[src/rtl/data_receiver.sv]
// -----------------------------------------------------------------------------
// data_receiver
//
// SPI slave receive path. Samples mosi on each SCL rising-edge pulse supplied
// by the upstream edge detector while chip-select (en_i) is asserted. Bits are
// assembled into DATA_WIDTH-bit words. Each completed word is presented on
// data_o together with a one-cycle data_valid_o strobe. A frame that ends with
// a partial word sets the sticky frame_error_o flag.
//
// Optional build macro: SPI_RX_MOSI_SYNC_EN
//   defined   : mosi_i passes through a 2-flop synchroniser before sampling
//   undefined : mosi_i is sampled directly (it must already be synchronous)
//
// Ports:
//   clk_i                   in   system clock, all logic on posedge
//   reset_i                 in   synchronous active-high reset
//   en_i                    in   slave enable (CS, already synchronised)
//   scl_pos_edge_detected_i in   one-cycle pulse per SCL rising edge
//   mosi_i                  in   serial data from master
//   data_o                  out  last completed word
//   data_valid_o            out  one-cycle strobe, data_o updated this cycle
//   byte_cnt_o              out  words completed in current frame (wraps)
//   frame_error_o           out  sticky: frame ended with a partial word
// -----------------------------------------------------------------------------
module data_receiver #(
   parameter int DATA_WIDTH     = 8,
   parameter bit MSB_FIRST      = 1'b1,
   parameter int BYTE_CNT_WIDTH = 4
) (
   input  logic                      clk_i,
   input  logic                      reset_i,
   input  logic                      en_i,
   input  logic                      scl_pos_edge_detected_i,
   input  logic                      mosi_i,
   output logic [DATA_WIDTH-1:0]     data_o,
   output logic                      data_valid_o,
   output logic [BYTE_CNT_WIDTH-1:0] byte_cnt_o,
   output logic                      frame_error_o
);

   // Bit counter counts down from DATA_WIDTH to 1; it needs to hold DATA_WIDTH.
   localparam int CNT_W = $clog2(DATA_WIDTH + 1);
   localparam logic [CNT_W-1:0] CNT_FULL = CNT_W'(DATA_WIDTH);
   localparam logic [CNT_W-1:0] CNT_LAST = CNT_W'(1);

   logic                      r_en_q;
   logic [CNT_W-1:0]          r_bit_cnt;
   logic [DATA_WIDTH-1:0]     r_shift;
   logic [DATA_WIDTH-1:0]     r_data;
   logic                      r_data_valid;
   logic [BYTE_CNT_WIDTH-1:0] r_byte_cnt;
   logic                      r_frame_err;

   logic                      w_mosi_s;
   logic                      w_rise;
   logic [DATA_WIDTH-1:0]     w_shift_next;

`ifdef SPI_RX_MOSI_SYNC_EN
   logic r_mosi_meta;
   logic r_mosi_sync;

   always_ff @(posedge clk_i) begin
      if (reset_i) begin
         r_mosi_meta <= 1'b0;
         r_mosi_sync <= 1'b0;
      end else begin
         r_mosi_meta <= mosi_i;
         r_mosi_sync <= r_mosi_meta;
      end
   end

   assign w_mosi_s = r_mosi_sync;
`else
   assign w_mosi_s = mosi_i;
`endif

   assign w_rise = en_i & ~r_en_q;

   generate
      if (MSB_FIRST) begin : g_msb_first
         assign w_shift_next = {r_shift[DATA_WIDTH-2:0], w_mosi_s};
      end else begin : g_lsb_first
         assign w_shift_next = {w_mosi_s, r_shift[DATA_WIDTH-1:1]};
      end
   endgenerate

   always_ff @(posedge clk_i) begin
      if (reset_i) begin
         r_en_q       <= 1'b0;
         r_bit_cnt    <= CNT_FULL;
         r_shift      <= '0;
         r_data       <= '0;
         r_data_valid <= 1'b0;
         r_byte_cnt   <= '0;
         r_frame_err  <= 1'b0;
      end else begin
         r_en_q       <= en_i;
         r_data_valid <= 1'b0;
         if (w_rise) begin
            // New frame. A pulse coinciding with the CS rise is ignored.
            r_byte_cnt  <= '0;
            r_frame_err <= 1'b0;
            r_bit_cnt   <= CNT_FULL;
            r_shift     <= '0;
         end else if (!en_i) begin
            // On the CS fall the counter still reflects the pre-pulse state,
            // so a same-cycle SCL pulse never masks a partial word.
            if (r_en_q && (r_bit_cnt != CNT_FULL)) begin
               r_frame_err <= 1'b1;
            end
            r_bit_cnt <= CNT_FULL;
            r_shift   <= '0;
         end else if (scl_pos_edge_detected_i) begin
            if (r_bit_cnt == CNT_LAST) begin
               r_data       <= w_shift_next;
               r_data_valid <= 1'b1;
               r_byte_cnt   <= r_byte_cnt + 1'b1;
               r_bit_cnt    <= CNT_FULL;
               r_shift      <= '0;
            end else begin
               r_shift   <= w_shift_next;
               r_bit_cnt <= r_bit_cnt - 1'b1;
            end
         end
      end
   end

   assign data_o        = r_data;
   assign data_valid_o  = r_data_valid;
   assign byte_cnt_o    = r_byte_cnt;
   assign frame_error_o = r_frame_err;

endmodule

[config.mk]
export PLATFORM = ihp-sg13g2
export DESIGN_NAME = data_receiver
export DESIGN_NICKNAME = d
export VERILOG_FILES = /design/src/rtl/data_receiver.sv
export SDC_FILE = /design/constraint.sdc
export NUM_CORES = 1
export LEC_CHECK = 0
export BUFFER_PORTS_ARGS = -buffer_cell sg13g2_buf_2
export CAP_MARGIN = 5
export CORE_ASPECT_RATIO = 1.2
export CORE_MARGIN = 20
export CORE_UTILIZATION = 35
export DETAILED_ROUTE_END_ITERATION = 6
export GPL_ROUTABILITY_DRIVEN = 1
export PLACE_DENSITY = 0.6
export SETUP_SLACK_MARGIN = 0.02
export SKIP_CTS_REPAIR_TIMING = 1
export SYNTH_ARGS = -nofsm -noshare
export SYNTH_HDL_FRONTEND = slang
export SYNTH_SLANG_ARGS = --single-unit
[constraint.sdc]
create_clock -name clk_i -period 1 [get_ports clk_i]
set_input_delay 0.1 -clock clk_i [delete_from_list [all_inputs] [get_ports clk_i]]
set_output_delay 0.1 -clock clk_i [all_outputs]
set_load 0.05 [all_outputs]
==> results of run 1 <==
synth_stat cells (all sizes together):
cell type and n:
inv 5, xnor2 5, nand2b 1, nor4 2, nand4 2, nand3 1, buf 4, nand2 18
or3 1, or4 2, dfrbpq 26, a21o 1, a21oi 12, a22oi 7, or2 1, o21ai 4
nor2b 4, nor2 15, nand3b 2, tiehi 1
power by group through the flow:
stage	Clock [mW]	Sequential [mW]	Combinational, mW
2_1_floorplan	0	1.42	0.0401
5_1_grt	0.454	1.40	0.0678
4_1_cts	0.414	1.40	0.0539
6_report	0.405	1.41	0.0597
3_5_place_dp	0	1.42	0.0536
3_3_place_gp	0	1.42	0.0535
path summary, 6_finish.rpt:
kind                                   start   endpoint  slack, ns  cells past startpoint
worst max-delay path            r_bit_cnt[3]  data_o[3]       0.02                      6
worst min-delay path                 reset_i     r_en_q       0.06                      2
worst max register to register  r_bit_cnt[3]  data_o[3]       0.02                      6
worst min register to register     data_o[1]  data_o[1]       0.30                      2
worst reg2reg max path, stage by stage, from the launching register on:
cell	delay, ns
dfrbpq_2	0.20
nand3b_1	0.13
buf_2	0.11
or4_1	0.22
buf_8	0.10
nand2_2	0.04
a21oi_2	0.05
registers in the layout (all words and copies together), names as in the netlist:
signal and cells:
byte_cnt_o 4, r_bit_cnt 4, r_shift 7, frame_error_o 1
r_en_q 1, data_valid_o 1, data_o 8
through the flow:
stage / hold WS, ns / total power, mW / setup WS (ns)
floorplan: 0.203 / 1.46 / 0.0297
global placement: 0.270 / 1.48 / 0.0771
detailed placement: 0.264 / 1.48 / 0.0555
CTS: 0.0582 / 1.87 / 0.0367
global route: 0.0606 / 1.92 / -0.0220
finish: 0.0583 / 1.87 / 0.0152
routing by layer:
metal / vias to the layer above / global-route usage / share of wire
Metal5: - / 0 / 0
Metal4: 0 / 0 / 0.0044
Metal3: 2 / 0.0503 / 0.37
Metal2: 350 / 0.0894 / 0.63
Metal1: 494 / - / -
final cells by class:
cell class	count	area (um^2)	area share
inverters	5	27.2	0.0101
clock buffers	5	72.6	0.0270
repair buffers	29	279	0.104
multi-input cells	78	835	0.310
flip-flops and latches	26	1280	0.475
tie cells	26	189	0.0701
clock inverters	2	10.9	0.00404
kinds of logic after synthesis:
family                 count (synthesis)
XOR/XNOR                               5
flip-flops                            26
AO/OA/AOI/OAI                         24
AND/OR/NAND/NOR                       49
buffers and inverters                  9
other                                  1
==> impl_metrics.csv, run 1 <==
group,metric,value,unit
status,status,"complete, no violations",
floorplanning,die_area,0.0138,mm^2
timing,drv_fanout,0,
place,place_congestion,0.460,
logic_synthesis,synth_comb_area_leader,"simple AND/OR/NAND/NOR gates",
power,power_frac_comb,0.032,
power,p_leak,188,nW
routing,wl_metal2,2130,um
logic_synthesis,ys_ff_latch,26,
run,drv_cap,0,
global_route,grt_pass1_wl,5070,um
timing,slew_headroom,0.908,
routing,vias_per_cell,4.95,
routing,wire_per_inst,19.9,um
logic_synthesis,synthMuxAreaShare,0,
logic_synthesis,yosys.area.top_type_share,0.611,
routing,vias,846,
routing,routed-wl-metal4,15,um
timing,fin_tns_setup,0,ns
timing,fin_worst_skew,0.00401,ns
logic_synthesis,synthXorXnorAreaFrac,0.0348,
layout,final_nets,176,
setup_path,crit_required,1.07,ns
timing,drv_slew,0,
timing,finalCritPeriodShare,0.985,
clock_network,htreeDepth,2,
routing,postRouteAntennaNets,0,
floorplanning,die_x,110,um
setup_path,cp_slowest_cell,"or4_1",
place,dpl.cell_count,159,
setup_path,crit_path_end_kind,"flip-flop",
logic_synthesis,ys_top_cells_by_area,"dfrbpq_1, nand2_1, nor2_1",
global_route,grt_pass1_vias,868,
setup_path,max_stage_delay,0.22,ns
power,switching_share,0.138,
layout,layout_commonest_cell,"tiehi",
timing,fmax,1.02,GHz
routing,wl,3400,um
layout,areaGrowthSynthToFinish,29.2,%
layout,drive_above_1_share,0.316,
clock_network,clk_pin_slew,0.05,ns
floorplanning,io_pins,19,
floorplanning,start_util,0.375,
logic_synthesis,yosys.area_share.simple,0.204,
global_route,grt_start_max_net_pins,9,
setup_path,crit_family,"simple AND/OR/NAND/NOR gates",
routing,drtIter0Drc,23,
logic_synthesis,synth_warnings,1,
setup_path,crit_type,"reg2reg",
layout,n_fill_cell,345,
clock_network,clock_latency,0.19,ns
logic_synthesis,ys_seq_area_frac,0.611,
power,pwr-share-clk,0.217,
floorplanning,core,0.00556,mm^2
clock_network,clk_path_buf_depth,2,
clock_network,cts.sinks,26,
place,io_buffers,18,
global_route,antenna_found_initial,0,
timing,grt_setup_unrepaired,"true",
clock_network,cts_tree,"built",
layout,antenna_cells,0,
setup_path,worst-path-buf-inv,2,
power,powerDensity,694,mW/mm^2
routing,drcViolationCount,0,
layout,final_cell_mix,"tiehi, dfrbpq_1, buf_2",
routing,drtPass1Iterations,3,
power,ir_drop,8.07,mV
setup_path,crit_path_cell_trace,"nand3b_1, buf_2, or4_1, buf_8, nand2_2, a21oi_2",
floorplanning,row_count,21,
place,placed_area,0.00244,mm^2
setup_path,cp-start-kind,"flip-flop",
logic_synthesis,synthCells,114,
setup_path,crit_path_max_fanout,8,
floorplanning,die_y,125,um
logic_synthesis,yosys.area.top_type,"dfrbpq_1",
logic_synthesis,synth_area,0.00208,mm^2
logic_synthesis,synth-compound-area-share,0.112,
setup_path,arrival,1.05,ns
layout,layoutNonFillerInstCount,171,
layout,final_util,0.484,
logic_synthesis,synthDistinctLibCells,23,
worst_hold_path,hold_class,"in2reg",
power,power_frac_seq,0.752,
timing,hold_viol,0,
floorplanning,taps,0,
timing,finalSetupViolCount,0,
clock_network,root_buffer,"buf_4",
clock_network,cts_buffers,5,
power,p_switching,259,uW
global_route,grtUsageTotal,0.0337,
global_route,grt-ovfl-total,0,
layout,final_area,0.00269,mm^2
timing,finalCriticalPeriod,0.985,ns
power,intPower,1.61,mW
logic_synthesis,syn_area_per_cell,18.3,um^2
routing,wl_metal3,1250,um
timing,tightest_slew,0.231,ns
place,dpl.hpwl,2520,um
No activity file was read; power rests on OpenSTA's default activity.
==> run 2, diff against run 1 <==
--- a/config.mk
+++ b/config.mk
@@ -12,6 +12,7 @@
 export CORE_UTILIZATION = 35
 export DETAILED_ROUTE_END_ITERATION = 6
 export GPL_ROUTABILITY_DRIVEN = 1
+export GPL_TIMING_DRIVEN = 0
 export PLACE_DENSITY = 0.6
 export SETUP_SLACK_MARGIN = 0.02
 export SKIP_CTS_REPAIR_TIMING = 1
==> run 2 against run 1 <==
  * The run now ends with setup timing unresolved
  * Critical path depth unchanged
  * Clock power about the same
  * Hold slack worse by 0.024 ns
  * Cell count down 0.58%
  * Via count up 2.7%
  * Sequential power about the same
  * First-iteration DRC count up 22%
  * Highest routed layer unchanged
  * Maximum frequency down 2.4%
==> impl_metrics.csv, run 2 (synthesis results as in run 1) <==
group,metric,value,unit
global_route,grtUsageTotal,0.0377,
routing,wire_per_inst,20.2,um
routing,drcViolationCount,0,
routing,wl_metal2,2070,um
clock_network,root_buffer,"buf_4",
floorplanning,io_pins,19,
timing,slew_headroom,0.910,
status,failed_checks,"setup timing",
setup_path,max_stage_delay,0.20,ns
setup_path,r2r_end,"data_o[5]",
global_route,grt_pass1_vias,893,
global_route,antenna_found_initial,0,
routing,vias,869,
floorplanning,die_x,110,um
power,finalPower,1.88,mW
layout,largest_reg_flops,8,
routing,wl_metal3,1370,um
timing,hold_ws,0.0339,ns
layout,n_fill_cell,336,
place,place_congestion,0.461,
setup_path,crit_path_max_fanout,8,
layout,areaGrowthSynthToFinish,27.0,%
place,dpl.cell_count,159,
global_route,grt-ovfl-total,0,
setup_path,crit_required,1.07,ns
timing,finalSetupViolCount,7,
setup_path,crit_type,"reg2reg",
place,io_buffers,17,
setup_path,timing.rr.start,"r_bit_cnt[3]",
power,powerDensity,709,mW/mm^2
timing,tightest_slew,0.226,ns
place,placed_area,0.00244,mm^2
clock_network,cts.sinks,26,
timing,finalCritPeriodShare,1.01,
clock_network,clk_path_buf_depth,2,
routing,routed-wl-metal4,6,um
clock_network,clock_latency,0.19,ns
setup_path,arrival,1.08,ns
status,status,"finished with violations",
routing,postRouteAntennaNets,0,
timing,finalCriticalPeriod,1.01,ns
floorplanning,die_y,125,um
timing,grt_setup_unrepaired,"true",
timing,drv_slew,0,
timing,hold_viol,0,
setup_path,crit_path_cell_trace,"nand3b_1, buf_1, nor4_2, buf_8, nand2_2, a21oi_2",
floorplanning,die_area,0.0138,mm^2
setup_path,cp_slowest_cell,"dfrbpq_2",
layout,drive_above_1_share,0.265,
run,drv_cap,0,
floorplanning,core,0.00556,mm^2
timing,fmax,0.991,GHz
worst_hold_path,min-delay-start,"reset_i",
layout,final_area,0.00265,mm^2
global_route,grt_pass1_wl,5620,um
timing,fin_worst_skew,0.00414,ns
clock_network,cts_tree,"built",
clock_network,clk_pin_slew,0.05,ns
layout,final_cell_mix,"tiehi, dfrbpq_1, buf_2",
worst_hold_path,hold_class,"in2reg",
global_route,grt_start_max_net_pins,9,
setup_path,crit_path_end_kind,"flip-flop",
layout,antenna_cells,0,
routing,vias_per_cell,5.11,
power,ir_drop,4.12,mV
worst_hold_path,holdPathStages,2,
routing,wl,3440,um
power,p_leak,192,nW
timing,drv_fanout,0,
layout,layoutNonFillerInstCount,170,
worst_hold_path,hold_path_end,"data_o[0]",
floorplanning,row_count,21,
place,dpl.hpwl,2610,um
floorplanning,start_util,0.375,
clock_network,cts_buffers,5,
routing,drtPass1Iterations,4,
floorplanning,taps,0,
clock_network,htreeDepth,2,
routing,drtIter0Drc,28,
setup_path,rr_worst_depth,6,
timing,finalWorstSetupSlack,-0.00882,ns
place,pre_cts_ws,-0.120,ns
layout,layout_commonest_cell,"tiehi",
layout,final_nets,175,
setup_path,cp-start-kind,"flip-flop",
setup_path,ff2ff_setup_slack,-0.009,ns
[run 2: changes by cell type in the layout (fill, tap and decap cells not counted), moves of 2 or more]
cell     change
nand2_2      -6
a21oi_1      +2
buf_4        +2
a21oi_2      -2
nand2_1      +6
buf_2        -2
[run 2: metrics by stage]
stage	util	setup TNS (ns)
3_3_place_gp	0.435	-0.206
5_1_grt	0.476	-0.483
4_1_cts	0.454	-0.849
2_1_floorplan	-	0
3_5_place_dp	0.439	-1.50
6_report	0.476	-0.0375
[run 2: how the worst max path moves through the flow]
stage / start / cells past startpoint / end
3_5_place_dp: scl_pos_edge_detected_i / 7 / r_shift[2]
2_1_floorplan: byte_cnt_o[0] / 4 / byte_cnt_o[3]
4_1_cts: r_bit_cnt[0] / 4 / data_o[7]
3_3_place_gp: r_bit_cnt[0] / 4 / data_o[4]
5_1_grt: r_bit_cnt[3] / 6 / data_o[4]
6_report: r_bit_cnt[3] / 6 / data_o[5]
[run 2: layout make-up]
| type | instances | area, um^2 | share of cell area |
|---|---|---|---|
| Tie cell | 26 | 189 | 0.0713 |
| Clock buffer | 5 | 72.6 | 0.0274 |
| Multi-Input combinational cell | 78 | 802 | 0.303 |
| Timing Repair Buffer | 25 | 229 | 0.0864 |
| Clock inverter | 2 | 10.9 | 0.00411 |
| Buffer | 3 | 38.1 | 0.0144 |
| Sequential cell | 26 | 1280 | 0.483 |
| Inverter | 5 | 27.2 | 0.0103 |
[run 2: critical path: cells and delay by family, from the launching register on]
family	cells	cell delay [ns]
AND/OR/NAND/NOR	3	0.36
AO/OA/AOI/OAI	1	0.07
flip-flops	1	0.20
buffers and inverters	2	0.23
[run 2: report_power, final]
group / switching [mW] / internal, mW
clock network: 0.217 / 0.191
logic: 0.0429 / 0.0194
registers: 0.00265 / 1.40
[run 2: routing by layer]
| layer | vias to the layer above | track usage | share of wire |
|---|---|---|---|
| Metal5 | - | 0 | 0 |
| Metal3 | 2 | 0.0553 | 0.40 |
| Metal4 | 0 | 0 | 0.0017 |
| Metal1 | 496 | - | - |
| Metal2 | 371 | 0.102 | 0.60 |
==> run 3, diff against run 2 <==
--- a/config.mk
+++ b/config.mk
@@ -14,7 +14,6 @@
 export GPL_ROUTABILITY_DRIVEN = 1
 export GPL_TIMING_DRIVEN = 0
 export PLACE_DENSITY = 0.6
-export SETUP_SLACK_MARGIN = 0.02
 export SKIP_CTS_REPAIR_TIMING = 1
 export SYNTH_ARGS = -nofsm -noshare
 export SYNTH_HDL_FRONTEND = slang
==> run 3 against run 2 <==
  * The flow still finishes with violations (setup timing)
  * First-iteration DRC count increased by 21%
  * Critical path depth unchanged
  * Sequential share of layout area increased by 0.71 points
  * Non-clock buffer count unchanged
  * Sequential cell count unchanged
  * Critical endpoint unchanged
  * Largest power group unchanged
  * Highest routed layer is now Metal3
==> impl_metrics.csv, run 3 (synthesis results as in run 1) <==
group,metric,value,unit
status,status,"finished with violations",
status,failed_checks,"setup timing",
routing,vias,865,
routing,vias_per_cell,5.09,
layout,layoutNonFillerInstCount,170,
routing,postRouteAntennaNets,0,
layout,final_nets,175,
floorplanning,start_util,0.375,
setup_path,worst-path-buf-inv,2,
clock_network,clk_pin_slew,0.05,ns
place,place_congestion,0.461,
timing,hold_viol,0,
timing,fin_worst_skew,0.00529,ns
place,pre_cts_ws,-0.120,ns
global_route,grt_start_max_net_pins,9,
floorplanning,row_count,21,
setup_path,crit_required,1.06,ns
place,io_buffers,17,
place,placed_area,0.00244,mm^2
clock_network,clock_latency,0.20,ns
timing,slew_headroom,0.881,
routing,wire_per_inst,20.2,um
place,dpl.cell_count,159,
floorplanning,die_x,110,um
layout,final_area,0.00261,mm^2
floorplanning,die_area,0.0138,mm^2
global_route,grtUsageTotal,0.0377,
layout,final_util,0.469,
layout,areaGrowthSynthToFinish,25.2,%
timing,finalWorstSetupSlack,-0.000348,ns
worst_hold_path,hold_class,"in2reg",
setup_path,cp_slowest_cell,"dfrbpq_2",
clock_network,htreeDepth,2,
floorplanning,taps,0,
clock_network,cts_tree,"built",
clock_network,root_buffer,"buf_4",
floorplanning,io_pins,19,
place,dpl.hpwl,2610,um
timing,finalCritPeriodShare,1.00,
timing,finalCriticalPeriod,1.00,ns
layout,antenna_cells,0,
floorplanning,die_y,125,um
power,p_leak,192,nW
routing,drtPass1Iterations,4,
run,drv_cap,0,
timing,drv_fanout,0,
global_route,grt-ovfl-total,0,
routing,wl,3430,um
routing,drcViolationCount,0,
clock_network,cts.sinks,26,
global_route,grt_pass1_wl,5620,um
power,powerDensity,718,mW/mm^2
setup_path,crit_path_max_fanout,8,
timing,drv_slew,0,
layout,final_cell_mix,"tiehi, dfrbpq_1, buf_2",
setup_path,cp-start-kind,"flip-flop",
layout,largest_reg_flops,8,
routing,drtIter0Drc,34,
setup_path,crit_type,"reg2reg",
global_route,antenna_found_initial,0,
layout,layout_commonest_cell,"tiehi",
setup_path,crit_family,"simple AND/OR/NAND/NOR gates",
power,finalPower,1.87,mW
clock_network,cts_buffers,5,
clock_network,clk_path_buf_depth,2,
power,ir_drop,4.52,mV
layout,drive_above_1_share,0.212,
timing,grt_setup_unrepaired,"true",
timing,finalSetupViolCount,1,
timing,tightest_slew,0.299,ns
setup_path,arrival,1.06,ns
setup_path,crit_path_end_kind,"flip-flop",
setup_path,crit_path_cell_trace,"nand3b_1, buf_1, nor4_2, buf_8, nand2_1, a21oi_1",
setup_path,max_stage_delay,0.20,ns
global_route,grt_pass1_vias,893,
timing,fmax,1.00,GHz
floorplanning,core,0.00556,mm^2
-- run 3: cell count changes in the layout (fill, tap and decap cells not counted) --
cell,previous run,this run
a21oi_1,6,9
a21oi_2,6,3
nand2_1,11,17
nand2_2,7,1
-- run 3: cell type report --
class	count	area (um^2)
Buffer	3	38.1
Fill cell	341	2950
Multi-Input combinational cell	78	764
Tie cell	26	189
Timing Repair Buffer	25	229
Clock buffer	5	72.6
Clock inverter	2	10.9
Sequential cell	26	1280
Inverter	5	27.2
-- run 3: through the flow --
step	TNS [ns]	hold WS, ns
floorplan	0	0.203
global placement	-0.206	0.283
detailed placement	-1.50	0.235
CTS	-0.849	0.0258
global route	-0.513	0.0172
finish	-0.000348	0.0345
-- run 3: metal layers --
layer | vias to the layer above | wire length [um] | global-route usage
Metal1 | 496 | - | -
Metal2 | 369 | 2080 | 0.102
Metal4 | 0 | 0 | 0
Metal5 | - | 0 | 0
Metal3 | 0 | 1350 | 0.0553
-- run 3: final timing paths --
| kind | slack (ns) | endpoint | startpoint | depth (start not counted) |
|---|---|---|---|---|
| max | -0.0003 | data_o[5] | r_bit_cnt[3] | 6 |
| max reg2reg | -0.0003 | data_o[5] | r_bit_cnt[3] | 6 |
| min reg2reg | 0.30 | data_o[0] | data_o[0] | 2 |
| min | 0.03 | data_o[0] | reset_i | 2 |
-- run 3: report_power, final --
group | switching [mW] | internal, mW | total (mW)
clock | 0.216 | 0.191 | 0.407
sequential | 0.00267 | 1.40 | 1.41
combinational | 0.0421 | 0.0192 | 0.0612
